--- config.mk ---
export PLATFORM = ihp-sg13g2
export DESIGN_NAME = multicycle_control
export DESIGN_NICKNAME = d
export VERILOG_FILES = /design/src/rtl/multicycle_control_pkg.sv /design/src/rtl/multicycle_control_alu_decoder.sv /design/src/rtl/multicycle_control.sv
export SDC_FILE = /design/constraint.sdc
export NUM_CORES = 1
export LEC_CHECK = 0
export BUFFER_PORTS_ARGS = -buffer_cell sg13g2_buf_2
export CORE_AREA = 35 35 98 101
export DETAILED_ROUTE_END_ITERATION = 6
export DIE_AREA = 0 0 133 136
export GPL_TIMING_DRIVEN = 0
export PLACE_DENSITY = 0.56
export SYNTH_ARGS = -nofsm -noshare
export SYNTH_HDL_FRONTEND = slang
export SYNTH_SLANG_ARGS = --single-unit
--- constraint.sdc ---
create_clock -name clk -period 1.4 [get_ports clk]
set_clock_uncertainty 0.2 [all_clocks]
set_input_delay 0.21 -clock clk [delete_from_list [all_inputs] [get_ports clk]]
set_output_delay 0.21 -clock clk [all_outputs]
set_load 0.1 [all_outputs]
--- src/rtl/multicycle_control_pkg.sv ---
// Shared encodings for the multi-cycle RV32I core: FSM states, opcodes, ALU control
// and datapath mux select codes.
package multicycle_control_pkg;

  typedef enum logic [3:0] {
    StFetch    = 4'd0,
    StDecode   = 4'd1,
    StMemAdr   = 4'd2,
    StMemRead  = 4'd3,
    StMemWb    = 4'd4,
    StMemWrite = 4'd5,
    StExecuteR = 4'd6,
    StExecuteI = 4'd7,
    StAluWb    = 4'd8,
    StBranch   = 4'd9,
    StJal      = 4'd10
  } state_e;

  typedef enum logic [2:0] {
    AluAdd = 3'b000,
    AluSub = 3'b001,
    AluAnd = 3'b010,
    AluOr  = 3'b011,
    AluSll = 3'b100,
    AluSlt = 3'b101,
    AluSrl = 3'b110,
    AluXor = 3'b111
  } alu_ctrl_e;

  // Which class of ALU use the current state needs.
  typedef enum logic [1:0] {
    AluOpAdd   = 2'b00,
    AluOpSub   = 2'b01,
    AluOpFunct = 2'b10
  } alu_op_e;

  localparam logic [6:0] OpLoad   = 7'b0000011;
  localparam logic [6:0] OpStore  = 7'b0100011;
  localparam logic [6:0] OpRtype  = 7'b0110011;
  localparam logic [6:0] OpItype  = 7'b0010011;
  localparam logic [6:0] OpBranch = 7'b1100011;
  localparam logic [6:0] OpJal    = 7'b1101111;

  localparam logic [1:0] ImmI = 2'b00;
  localparam logic [1:0] ImmS = 2'b01;
  localparam logic [1:0] ImmB = 2'b10;
  localparam logic [1:0] ImmJ = 2'b11;

  localparam logic [1:0] ResAluOut    = 2'b00;
  localparam logic [1:0] ResData      = 2'b01;
  localparam logic [1:0] ResAluResult = 2'b10;

  localparam logic [1:0] SrcAPc    = 2'b00;
  localparam logic [1:0] SrcAOldPc = 2'b01;
  localparam logic [1:0] SrcARs1   = 2'b10;

  localparam logic [1:0] SrcBRs2  = 2'b00;
  localparam logic [1:0] SrcBImm  = 2'b01;
  localparam logic [1:0] SrcBFour = 2'b10;

  function automatic logic [1:0] imm_src_of(input logic [6:0] op);
    unique case (op)
      OpStore:  return ImmS;
      OpBranch: return ImmB;
      OpJal:    return ImmJ;
      default:  return ImmI;
    endcase
  endfunction

endpackage

--- src/rtl/multicycle_control_alu_decoder.sv ---
// ALU control decode: fixed add/sub for address and compare uses, funct-driven
// operation for R- and I-type execute.
module alu_decoder
  import multicycle_control_pkg::*;
(
  input  alu_op_e    alu_op,
  input  logic [6:0] op,
  input  logic [2:0] funct3,
  input  logic       funct7b5,
  output logic [2:0] alu_control
);

  alu_ctrl_e ctrl;

  always_comb begin
    ctrl = AluAdd;
    unique case (alu_op)
      AluOpSub: ctrl = AluSub;
      AluOpFunct: begin
        unique case (funct3)
          // funct7b5 on an I-type is immediate bits, so only R-type may subtract.
          3'b000:  ctrl = (op == OpRtype && funct7b5) ? AluSub : AluAdd;
          3'b001:  ctrl = AluSll;
          3'b010:  ctrl = AluSlt;
          3'b011:  ctrl = AluAdd;
          3'b100:  ctrl = AluXor;
          3'b101:  ctrl = AluSrl;
          3'b110:  ctrl = AluOr;
          default: ctrl = AluAnd;
        endcase
      end
      default: ctrl = AluAdd;
    endcase
  end

  assign alu_control = ctrl;

endmodule

--- src/rtl/multicycle_control.sv ---
// Main control FSM of the multi-cycle RV32I core; outputs are a Moore decode of the
// registered state, with op/funct only steering ALU, immediate and branch decisions.
module multicycle_control
  import multicycle_control_pkg::*;
#(
  parameter state_e RESET_STATE = StFetch
) (
  input  logic       clk,
  input  logic       reset,
  input  logic [6:0] op,
  input  logic [2:0] funct3,
  input  logic       funct7b5,
  input  logic       zero,
  output logic       pc_write,
  output logic       adr_src,
  output logic       mem_write,
  output logic       ir_write,
  output logic [1:0] result_src,
  output logic [1:0] alu_src_a,
  output logic [1:0] alu_src_b,
  output logic [1:0] imm_src,
  output logic       reg_write,
  output logic [2:0] alu_control,
  output logic [3:0] state_dbg
);

  state_e  state_q, state_d;
  alu_op_e alu_op;

  always_ff @(posedge clk) begin
    if (reset) state_q <= RESET_STATE;
    else       state_q <= state_d;
  end

  always_comb begin
    state_d = StFetch;
    case (state_q)
      StFetch: state_d = StDecode;
      StDecode: begin
        case (op)
          OpLoad, OpStore: state_d = StMemAdr;
          OpRtype:         state_d = StExecuteR;
          OpItype:         state_d = StExecuteI;
          OpBranch:        state_d = StBranch;
          OpJal:           state_d = StJal;
          default:         state_d = StFetch;
        endcase
      end
      StMemAdr:   state_d = (op == OpLoad) ? StMemRead : StMemWrite;
      StMemRead:  state_d = StMemWb;
      StExecuteR: state_d = StAluWb;
      StExecuteI: state_d = StAluWb;
      StJal:      state_d = StAluWb;
      default:    state_d = StFetch;
    endcase
  end

  always_comb begin
    pc_write   = 1'b0;
    adr_src    = 1'b0;
    mem_write  = 1'b0;
    ir_write   = 1'b0;
    result_src = ResAluOut;
    alu_src_a  = SrcAPc;
    alu_src_b  = SrcBRs2;
    reg_write  = 1'b0;
    alu_op     = AluOpAdd;
    case (state_q)
      StFetch: begin
        ir_write   = 1'b1;
        pc_write   = 1'b1;
        alu_src_b  = SrcBFour;
        result_src = ResAluResult;
      end
      StDecode: begin
        alu_src_a = SrcAOldPc;
        alu_src_b = SrcBImm;
      end
      StMemAdr: begin
        alu_src_a = SrcARs1;
        alu_src_b = SrcBImm;
      end
      StMemRead: adr_src = 1'b1;
      StMemWb: begin
        result_src = ResData;
        reg_write  = 1'b1;
      end
      StMemWrite: begin
        adr_src   = 1'b1;
        mem_write = 1'b1;
      end
      StExecuteR: begin
        alu_src_a = SrcARs1;
        alu_op    = AluOpFunct;
      end
      StExecuteI: begin
        alu_src_a = SrcARs1;
        alu_src_b = SrcBImm;
        alu_op    = AluOpFunct;
      end
      StAluWb: reg_write = 1'b1;
      StBranch: begin
        alu_src_a = SrcARs1;
        alu_op    = AluOpSub;
        if (funct3 == 3'b000)      pc_write = zero;
        else if (funct3 == 3'b001) pc_write = ~zero;
      end
      StJal: begin
        alu_src_a = SrcAOldPc;
        alu_src_b = SrcBFour;
        pc_write  = 1'b1;
      end
      default: ;
    endcase
  end

  alu_decoder u_alu_decoder (
    .alu_op      (alu_op),
    .op          (op),
    .funct3      (funct3),
    .funct7b5    (funct7b5),
    .alu_control (alu_control)
  );

  assign imm_src   = imm_src_of(op);
  assign state_dbg = state_q;

endmodule

==> results.py, run 1 <==
metrics = {
    "clocking": {
        "root_buffer": "buf_2",
        "htreeDepth": 1,
        "cts.clk_slew.worst_paths_ps": 30,
        "cts_made_buffers": 3,
        "holdBufCountCts": 0,
        "clk_latency_ps": 140,
        "cts_buffer_depth": 2,
        "cts_tree": "built",
        "clock_sinks": 4,
    },
    "grt": {
        "grt_max_degree": 9,
        "grt_pass1_wl_um": 4550,
        "grt_pass1_vias": 686,
        "antenna_found_initial": 0,
        "overflow": 0,
        "grt.total_usage_pct": 2.39,
    },
    "cells_and_area": {
        "largest_register_ffs": 4,
        "final_core_util_pct": 41.9,
        "final_layout_size_suffix_gt1_share_pct": 50.4,
        "area_growth_pct": 67.7,
        "layoutNonFillerInstCount": 133,
        "fillers": 272,
        "diodes": 0,
        "num-nets-final": 149,
    },
    "detailed_routing": {
        "drt_iter0_drc": 10,
        "drt-total-wl_um": 3470,
        "viasPerCell": 5.11,
        "drc": 0,
        "vias": 679,
        "ant_nets": 0,
        "wl_per_cell_um": 26.1,
        "first_pass_iters": 4,
    },
    "place": {
        "dp_hpwl_um": 2790,
        "port-buffer-count": 33,
        "place_inst": 121,
        "finalWeightedCongestion": 0.526,
    },
    "flow_run": {
        "drv_cap": 0,
    },
    "logic_synthesis": {
        "syn_inst": 82,
        "yosys_register_bits": 4,
        "ys_types": 27,
        "yosysWarnings": 1,
        "synth.avg_cell_area_um2": 11.6,
        "seq_area_frac_synth_pct": 20.6,
        "synth_area_um2": 951,
    },
    "power_and_ir_drop": {
        "power_density_nw_per_um2": 239,
        "power.leakage_nw": 144,
        "ir_worst_vdd_v": 0.00257,
    },
    "timing": {
        "rsz0062_at_grt": "true",
        "slew_violations": 0,
        "clock.fmax_mhz": 733,
        "finalHoldViolCount": 0,
        "setup_tns_ps": 0,
        "hold_ws_ps": 76.1,
        "worstMarginPinSlew_ps": 222,
        "drv_fanout": 0,
        "finalCritPeriodShare_pct": 97.5,
        "min_period_ps": 1360,
        "setup_viol": 0,
        "slew_headroom_pct": 91.2,
    },
    "setup_path": {
        "arrival_ps": 950,
        "crit_fanout": 8,
        "endpoint_kind": "primary output",
        "crit_path_frequent_cell": "buf_8",
        "critPathCapture": "pc_write",
        "required_ps": 990,
        "r2r_start": "state_dbg[1]",
        "crit_start": "state_dbg[3]",
        "critPathSlowestCell": "dfrbpq_2",
        "start_kind": "flip-flop",
        "cp_cell_sequence": "buf_8 > buf_8 > nor2_2 > or3_1 > a21oi_2 > buf_8",
        "rrSetupSlack_ps": 280,
        "max_stage_delay_ps": 230,
        "path_class": "flip-flop to primary output",
        "rr_worst_depth": 6,
        "r2r_end": "state_dbg[1]",
    },
    "floorplanning": {
        "boundaryPins": 34,
        "fp-row-count": 16,
        "fp.dieH_um": 136,
        "nWellTaps": 0,
        "die-area_um2": 18100,
        "start_util_pct": 25.0,
        "die_w_um": 133,
        "core_um2": 3800,
    },
    "run_status": {
        "status": "complete, no violations",
    },
    "min_path": {
        "hp-class": "primary input to flip-flop",
    },
}
what timing repair did:
action                     in CTS  in global routing
cloned                          0                  0
setup buffers                   1                  9
gates resized for setup        24                  6
pin swaps                       3                  5
setup endpoints to repair      11                  9
synth_stat cells, drive strengths merged:
cell type	n	area, um2
a21oi	8	72.6
a22oi	1	10.8
and2	2	18.1
and3	1	12.7
buf	4	70.8
dfrbpq	4	196
inv	3	16.3
nand2	8	61.7
nand2b	5	45.4
nand3	4	36.3
nand3b	2	25.4
nand4	1	10.9
nor2	10	72.6
nor2b	5	49.0
nor3	5	52.6
o21ai	7	63.5
or2	5	45.4
or3	2	25.4
or4	1	14.5
tiehi	1	7.26
xnor2	1	14.5
xor2	2	29.0
worst min path at each step:
| stage | startpoint | endpoint | cells after the start |
|---|---|---|---|
| 4_1_cts | reset | state_dbg[0] | 3 |
| 3_3_place_gp | state_dbg[2] | state_dbg[0] | 2 |
| 6_report | reset | state_dbg[0] | 3 |
| 3_5_place_dp | state_dbg[2] | state_dbg[0] | 2 |
| 2_1_floorplan | reset | state_dbg[2] | 3 |
| 5_1_grt | reset | state_dbg[2] | 4 |
cell type report:
class                           instances  area, um2  area share (%)
Buffer                                  3       47.2            2.96
Timing Repair Buffer                   46        533            33.4
Tie cell                                4       29.0            1.82
Multi-Input combinational cell         70        737            46.2
Clock buffer                            3       27.2            1.71
Inverter                                3       18.1            1.14
Sequential cell                         4        203            12.7
report_power, final:
group,internal (mW),switching [mW],total (mW)
Clock,0.0418,0.0310,0.0729
Sequential,0.158,0.00224,0.160
Combinational,0.0512,0.0963,0.148
Total,0.251,0.130,0.381
worst max-delay path: cells and delay by family (launching register included):
kind / cells / cell delay (ps)
compound gates: 1 / 80
buf+inv: 3 / 290
flops: 1 / 230
simple gates: 2 / 220
per-stage QoR:
stage	area (um2)	power (mW)	setup slack (ps)
2_1_floorplan	1040	0.255	-421
3_3_place_gp	1340	0.290	-41.5
3_5_place_dp	1360	0.291	-99.4
4_1_cts	1490	0.379	7.52
5_1_grt	1590	0.398	-22.9
6_report	1590	0.381	35.3
kinds of logic (layout without fill, tap and decap cells):
group | Yosys count | after routing | synth area share [%]
flip-flops | 4 | 4 | 20.6
AO/OA/AOI/OAI | 16 | 16 | 15.5
other | 1 | 4 | 0.763
AND/OR/NAND/NOR | 51 | 51 | 49.4
XOR/XNOR | 3 | 3 | 4.58
buffers and inverters | 7 | 55 | 9.16
layout by cell type, fill, tap and decap left out, drive strengths merged:
cell / count
and2: 2
a21oi: 8
nand2b: 5
dfrbpq: 4
nor3: 5
nand4: 1
nand3: 4
and3: 1
nand2: 8
tiehi: 4
inv: 3
xor2: 2
nor2b: 5
o21ai: 7
or4: 1
or2: 5
buf: 52
or3: 2
nor2: 10
a22oi: 1
nand3b: 2
xnor2: 1
layer usage:
metal	GRT usage, %	vias up	wire length, um	part of all wire (%)
Metal5	0	-	0	0
Metal4	0	0	24	0.69
Metal3	3.89	8	1560	45
Metal2	5.88	294	1880	54
Metal1	-	377	-	-
No activity file was read; power rests on OpenSTA's default activity.
==> inputs of run 2 (changes only) <==
Settings changed: CELL_PAD_IN_SITES_DETAIL_PLACEMENT from default to 1, CELL_PAD_IN_SITES_GLOBAL_PLACEMENT from default to 1, PLACE_DENSITY 0.56 to 0.72.
==> results.py, run 2 (same netlist as run 1, synthesis figures left out) <==
metrics = {
    "run_status": {
        "status": "complete, no violations",
    },
    "floorplanning": {
        "die-area_um2": 18100,
        "start_util_pct": 25.0,
        "die_w_um": 133,
        "fp.dieH_um": 136,
        "core_um2": 3800,
        "nWellTaps": 0,
        "fp-row-count": 16,
        "boundaryPins": 34,
    },
    "cells_and_area": {
        "largest_register_ffs": 4,
        "area_growth_pct": 77.1,
        "layout_commonest_cell": "buf_2",
        "fillers": 292,
        "final_layout_size_suffix_gt1_share_pct": 47.9,
        "final_cell_mix": "buf_2, buf_1, buf_8, o21ai_1, buf_4",
        "diodes": 0,
        "num-nets-final": 156,
    },
    "grt": {
        "grt_pass1_wl_um": 4880,
        "overflow": 0,
        "antenna_found_initial": 0,
        "grt_max_degree": 9,
        "grt_pass1_vias": 727,
        "grt.total_usage_pct": 2.50,
    },
    "place": {
        "dp_hpwl_um": 3040,
        "port-buffer-count": 33,
        "finalWeightedCongestion": 0.534,
    },
    "detailed_routing": {
        "wl_metal4_um": 16,
        "wl_per_cell_um": 27.5,
        "viasPerCell": 5.11,
        "vias": 716,
        "drt-total-wl_um": 3840,
        "drc": 0,
        "wl_metal3_um": 1800,
        "wl_metal2_um": 2030,
        "first_pass_iters": 4,
        "drt_iter0_drc": 19,
        "ant_nets": 0,
    },
    "power_and_ir_drop": {
        "p_seq_share_pct": 42.0,
        "pwr-share-comb_pct": 39.7,
        "ir_worst_vdd_v": 0.00252,
        "p_switching_uw": 129,
        "p_clk_share_pct": 18.2,
        "p_int_uw": 253,
        "swShare_pct": 33.7,
        "power_density_nw_per_um2": 227,
        "power.leakage_nw": 132,
    },
    "setup_path": {
        "path_class": "flip-flop to primary output",
        "rr_worst_depth": 8,
        "required_ps": 990,
        "start_kind": "flip-flop",
        "endpoint_kind": "primary output",
        "arrival_ps": 960,
        "crit_fanout": 4,
    },
    "clocking": {
        "clk_latency_ps": 130,
        "cts_buffer_depth": 2,
        "holdBufCountCts": 0,
        "root_buffer": "buf_2",
        "cts.clk_slew.worst_paths_ps": 30,
        "cts_tree": "built",
        "clock_sinks": 4,
        "htreeDepth": 1,
        "cts_made_buffers": 3,
    },
    "timing": {
        "hold_ws_ps": 88.7,
        "setup_tns_ps": 0,
        "finalHoldViolCount": 0,
        "clock.fmax_mhz": 729,
        "slew_headroom_pct": 91.1,
        "drv_fanout": 0,
        "rsz0062_at_grt": "true",
        "setup_viol": 0,
        "min_period_ps": 1370,
        "slew_violations": 0,
        "finalCritPeriodShare_pct": 97.9,
        "worstMarginPinSlew_ps": 222,
    },
    "min_path": {
        "hold_path_depth": 3,
        "hp-class": "primary input to flip-flop",
    },
    "flow_run": {
        "drv_cap": 0,
    },
}
## run 2: cell count changes in the layout (fill, tap and decap cells not counted)
cell / before / now
nor2_1: 5 / 6
buf_1: 10 / 17
buf_2: 27 / 26
nand2b_2: 0 / 1
buf_16: 0 / 1
nand2b_1: 5 / 4
nor2_2: 5 / 4
## run 2: power by group through the flow
stage / sequential [mW] / combinational, mW / clock, mW
floorplan: 0.170 / 0.0851 / 0
global placement: 0.162 / 0.128 / 0
detailed placement: 0.163 / 0.130 / 0
CTS: 0.161 / 0.145 / 0.0728
global route: 0.161 / 0.160 / 0.0726
finish: 0.161 / 0.152 / 0.0697
## run 2: area by class of cell
type                            count  area [um2]  share of cell area, %
Multi-Input combinational cell     70         738                   43.9
Clock buffer                        3        27.2                   1.62
Inverter                            3        18.1                   1.08
Timing Repair Buffer               54         630                   37.4
Tie cell                            4        29.0                   1.72
Buffer                              2        38.1                   2.26
Sequential cell                     4         203                   12.1
## run 2: stage by stage
step,instances,power (mW),cell area [um2],worst slack (ps),utilization [%]
5_1_grt,140,0.394,1680,-32.4,44.3
3_5_place_dp,121,0.292,1360,-105,35.8
2_1_floorplan,85,0.255,1040,-421,-
3_3_place_gp,118,0.291,1340,-37.0,35.3
6_report,140,0.382,1680,28.7,44.3
4_1_cts,125,0.379,1540,-2.28,40.4
## run 2: path summary, 6_finish.rpt
| check | startpoint | to | slack [ps] |
|---|---|---|---|
| hold reg to reg | state_dbg[0] | state_dbg[1] | 210 |
| setup reg to reg | state_dbg[1] | state_dbg[1] | 120 |
| setup / recovery | state_dbg[1] | alu_src_b[0] | 30 |
| hold / removal | reset | state_dbg[0] | 90 |
## run 2: routing by layer
layer	share of wire, %	vias to the layer above	GRT usage [%]
Metal5	0	-	0
Metal2	53	321	5.86
Metal4	0.42	0	0
Metal1	-	391	-
Metal3	47	4	4.32
## run 2: critical path, cell delays in order (launching register included)
cell      delay, ps
dfrbpq_2        220
buf_1           100
xnor2_1         150
a21oi_1         120
nor2_2           60
buf_4           170
## run 2: timing repair
action                                  4_1_cts  5_1_grt
setup buffers                                 2       16
cloned                                        0        0
endpoints found under the setup margin       12       11
pin swaps                                     4        4
gates resized for setup                      23        8
==> inputs of run 3 (changes only) <==
Settings changed: ABC_AREA from default to 1, PLACE_DENSITY 0.72 to 0.74, SLEW_MARGIN from default to 20.
==> results.py, run 3 <==
metrics = {
    "timing": {
        "finalCritPeriodShare_pct": 94.7,
        "drv_fanout": 0,
        "clock.fmax_mhz": 754,
        "min_period_ps": 1330,
        "worstMarginPinSlew_ps": 224,
        "finalHoldViolCount": 0,
        "slew_headroom_pct": 91.1,
        "slew_violations": 0,
        "setup_viol": 0,
    },
    "power_and_ir_drop": {
        "ir_worst_vdd_v": 0.00312,
        "power_density_nw_per_um2": 251,
        "p_total_uw": 375,
        "power.leakage_nw": 139,
    },
    "floorplanning": {
        "start_util_pct": 24.8,
        "boundaryPins": 34,
        "die_w_um": 133,
        "fp-row-count": 16,
        "core_um2": 3800,
        "nWellTaps": 0,
        "fp.dieH_um": 136,
        "die-area_um2": 18100,
    },
    "flow_run": {
        "drv_cap": 0,
    },
    "clocking": {
        "htreeDepth": 1,
        "cts.clk_slew.worst_paths_ps": 30,
        "clock_sinks": 4,
        "clk_latency_ps": 130,
        "cts_tree": "built",
        "cts_buffer_depth": 2,
        "root_buffer": "buf_2",
        "holdBufCountCts": 0,
        "cts_made_buffers": 3,
    },
    "grt": {
        "grt_max_degree": 8,
        "grt.total_usage_pct": 2.37,
        "grt_pass1_wl_um": 4640,
        "antenna_found_initial": 0,
        "grt_pass1_vias": 688,
        "overflow": 0,
    },
    "place": {
        "finalWeightedCongestion": 0.524,
        "dp_hpwl_um": 2930,
        "place_area_um2": 1310,
        "port-buffer-count": 33,
    },
    "detailed_routing": {
        "ant_nets": 0,
        "wl_per_cell_um": 24.2,
        "vias": 643,
        "drc": 0,
        "drt-total-wl_um": 3320,
        "drt_iter0_drc": 21,
        "viasPerCell": 4.69,
        "first_pass_iters": 3,
    },
    "logic_synthesis": {
        "ys_types": 21,
        "yosysTopAreaCell": "dfrbpq_1",
        "synth_most_common_cell": "nand2_1",
        "seq_area_frac_synth_pct": 20.8,
        "yosysWarnings": 1,
        "synth_top_cell_area_share_pct": 20.8,
        "syn_inst": 92,
        "synth_area_um2": 943,
        "netlist_top_cells_count": "nand2_1, inv_1, nor2_1",
        "synthFlopType": "dfrbpq_1",
        "synth.avg_cell_area_um2": 10.3,
        "yosys_register_bits": 4,
        "synthTopCellsByArea": "dfrbpq_1, nand2_1, nor2_1, inv_1, nand3_1",
    },
    "cells_and_area": {
        "layout_commonest_cell": "buf_2",
        "largest_register_ffs": 4,
        "design_area_um2": 1490,
        "area_growth_pct": 57.9,
        "num-nets-final": 153,
        "diodes": 0,
        "final_cell_mix": "buf_2, nand2_1, nand2_2, inv_2, nor2_1",
        "final_layout_size_suffix_gt1_share_pct": 54.0,
    },
    "setup_path": {
        "crit_fanout": 6,
        "path_class": "primary input to primary output",
        "required_ps": 990,
        "arrival_ps": 920,
        "start_kind": "primary input",
        "endpoint_kind": "primary output",
        "critPathSlowestCell": "nor3_2",
        "cp_cell_sequence": "buf_2 > inv_2 > nand2_2 > nor3_2 > inv_1 > nand2_2 > inv_2 > nor3_2 > buf_8",
        "max_stage_delay_ps": 170,
    },
    "run_status": {
        "status": "complete, no violations",
    },
    "min_path": {
        "hp-class": "primary input to flip-flop",
    },
}
-- run 3: worst max-delay path, delay by kind of cell --
kind | cells | cell delay (ps)
buffers and inverters | 5 | 330
AND/OR/NAND/NOR | 4 | 380
-- run 3: layout make-up --
cell class | count | area [um2]
Tie cell | 4 | 29.0
Timing Repair Buffer | 39 | 443
Buffer | 1 | 7.26
Clock buffer | 3 | 27.2
Inverter | 18 | 125
Sequential cell | 4 | 203
Multi-Input combinational cell | 68 | 655
Fill cell | 316 | 2310
-- run 3: final timing paths --
kind	cells after the start	endpoint	slack, ps	from
min reg2reg	3	state_dbg[0]	230	state_dbg[0]
max reg2reg	7	state_dbg[2]	290	state_dbg[0]
max	9	imm_src[0]	70	op[3]
min	4	state_dbg[0]	70	reset
-- run 3: stage by stage --
step                hold slack (ps)  TNS (ps)  util, %  setup slack, ps  std cells
finish                         74.1         0     39.2             74.4        137
detailed placement              214     -26.4     34.4            -23.3        128
CTS                            72.3         0     35.5             12.6        131
floorplan                       119     -2440        -             -612         95
global placement                215     -18.5     34.4            -18.5        128
global route                   83.7     -7.53     39.2            -7.53        137
-- run 3: cells by family after synthesis --
family	synth area share [%]
AO/OA/AOI/OAI	11.0
flip-flops	20.8
other	0.769
buffers and inverters	12.9
AND/OR/NAND/NOR	54.6
-- run 3: repair_timing --
item | 4_1_cts | 5_1_grt
hold endpoints to repair | 0 | 0
setup buffers | 0 | 6
endpoints found under the setup margin | 3 | 9
pin swaps | 0 | 4
gates resized for setup | 3 | 15
-- run 3: where the power goes --
group / internal, mW / switching, mW
sequential: 0.159 / 0.00417
clock: 0.0417 / 0.0266
combinational: 0.0451 / 0.0982
-- run 3: routing by layer --
metal | vias up | global-route usage, % | wire length, um | share of wire [%]
Metal4 | 0 | 0 | 0 | 0
Metal2 | 269 | 5.91 | 1830 | 55
Metal3 | 0 | 3.81 | 1490 | 45
Metal1 | 374 | - | - | -
Metal5 | - | 0 | 0 | 0
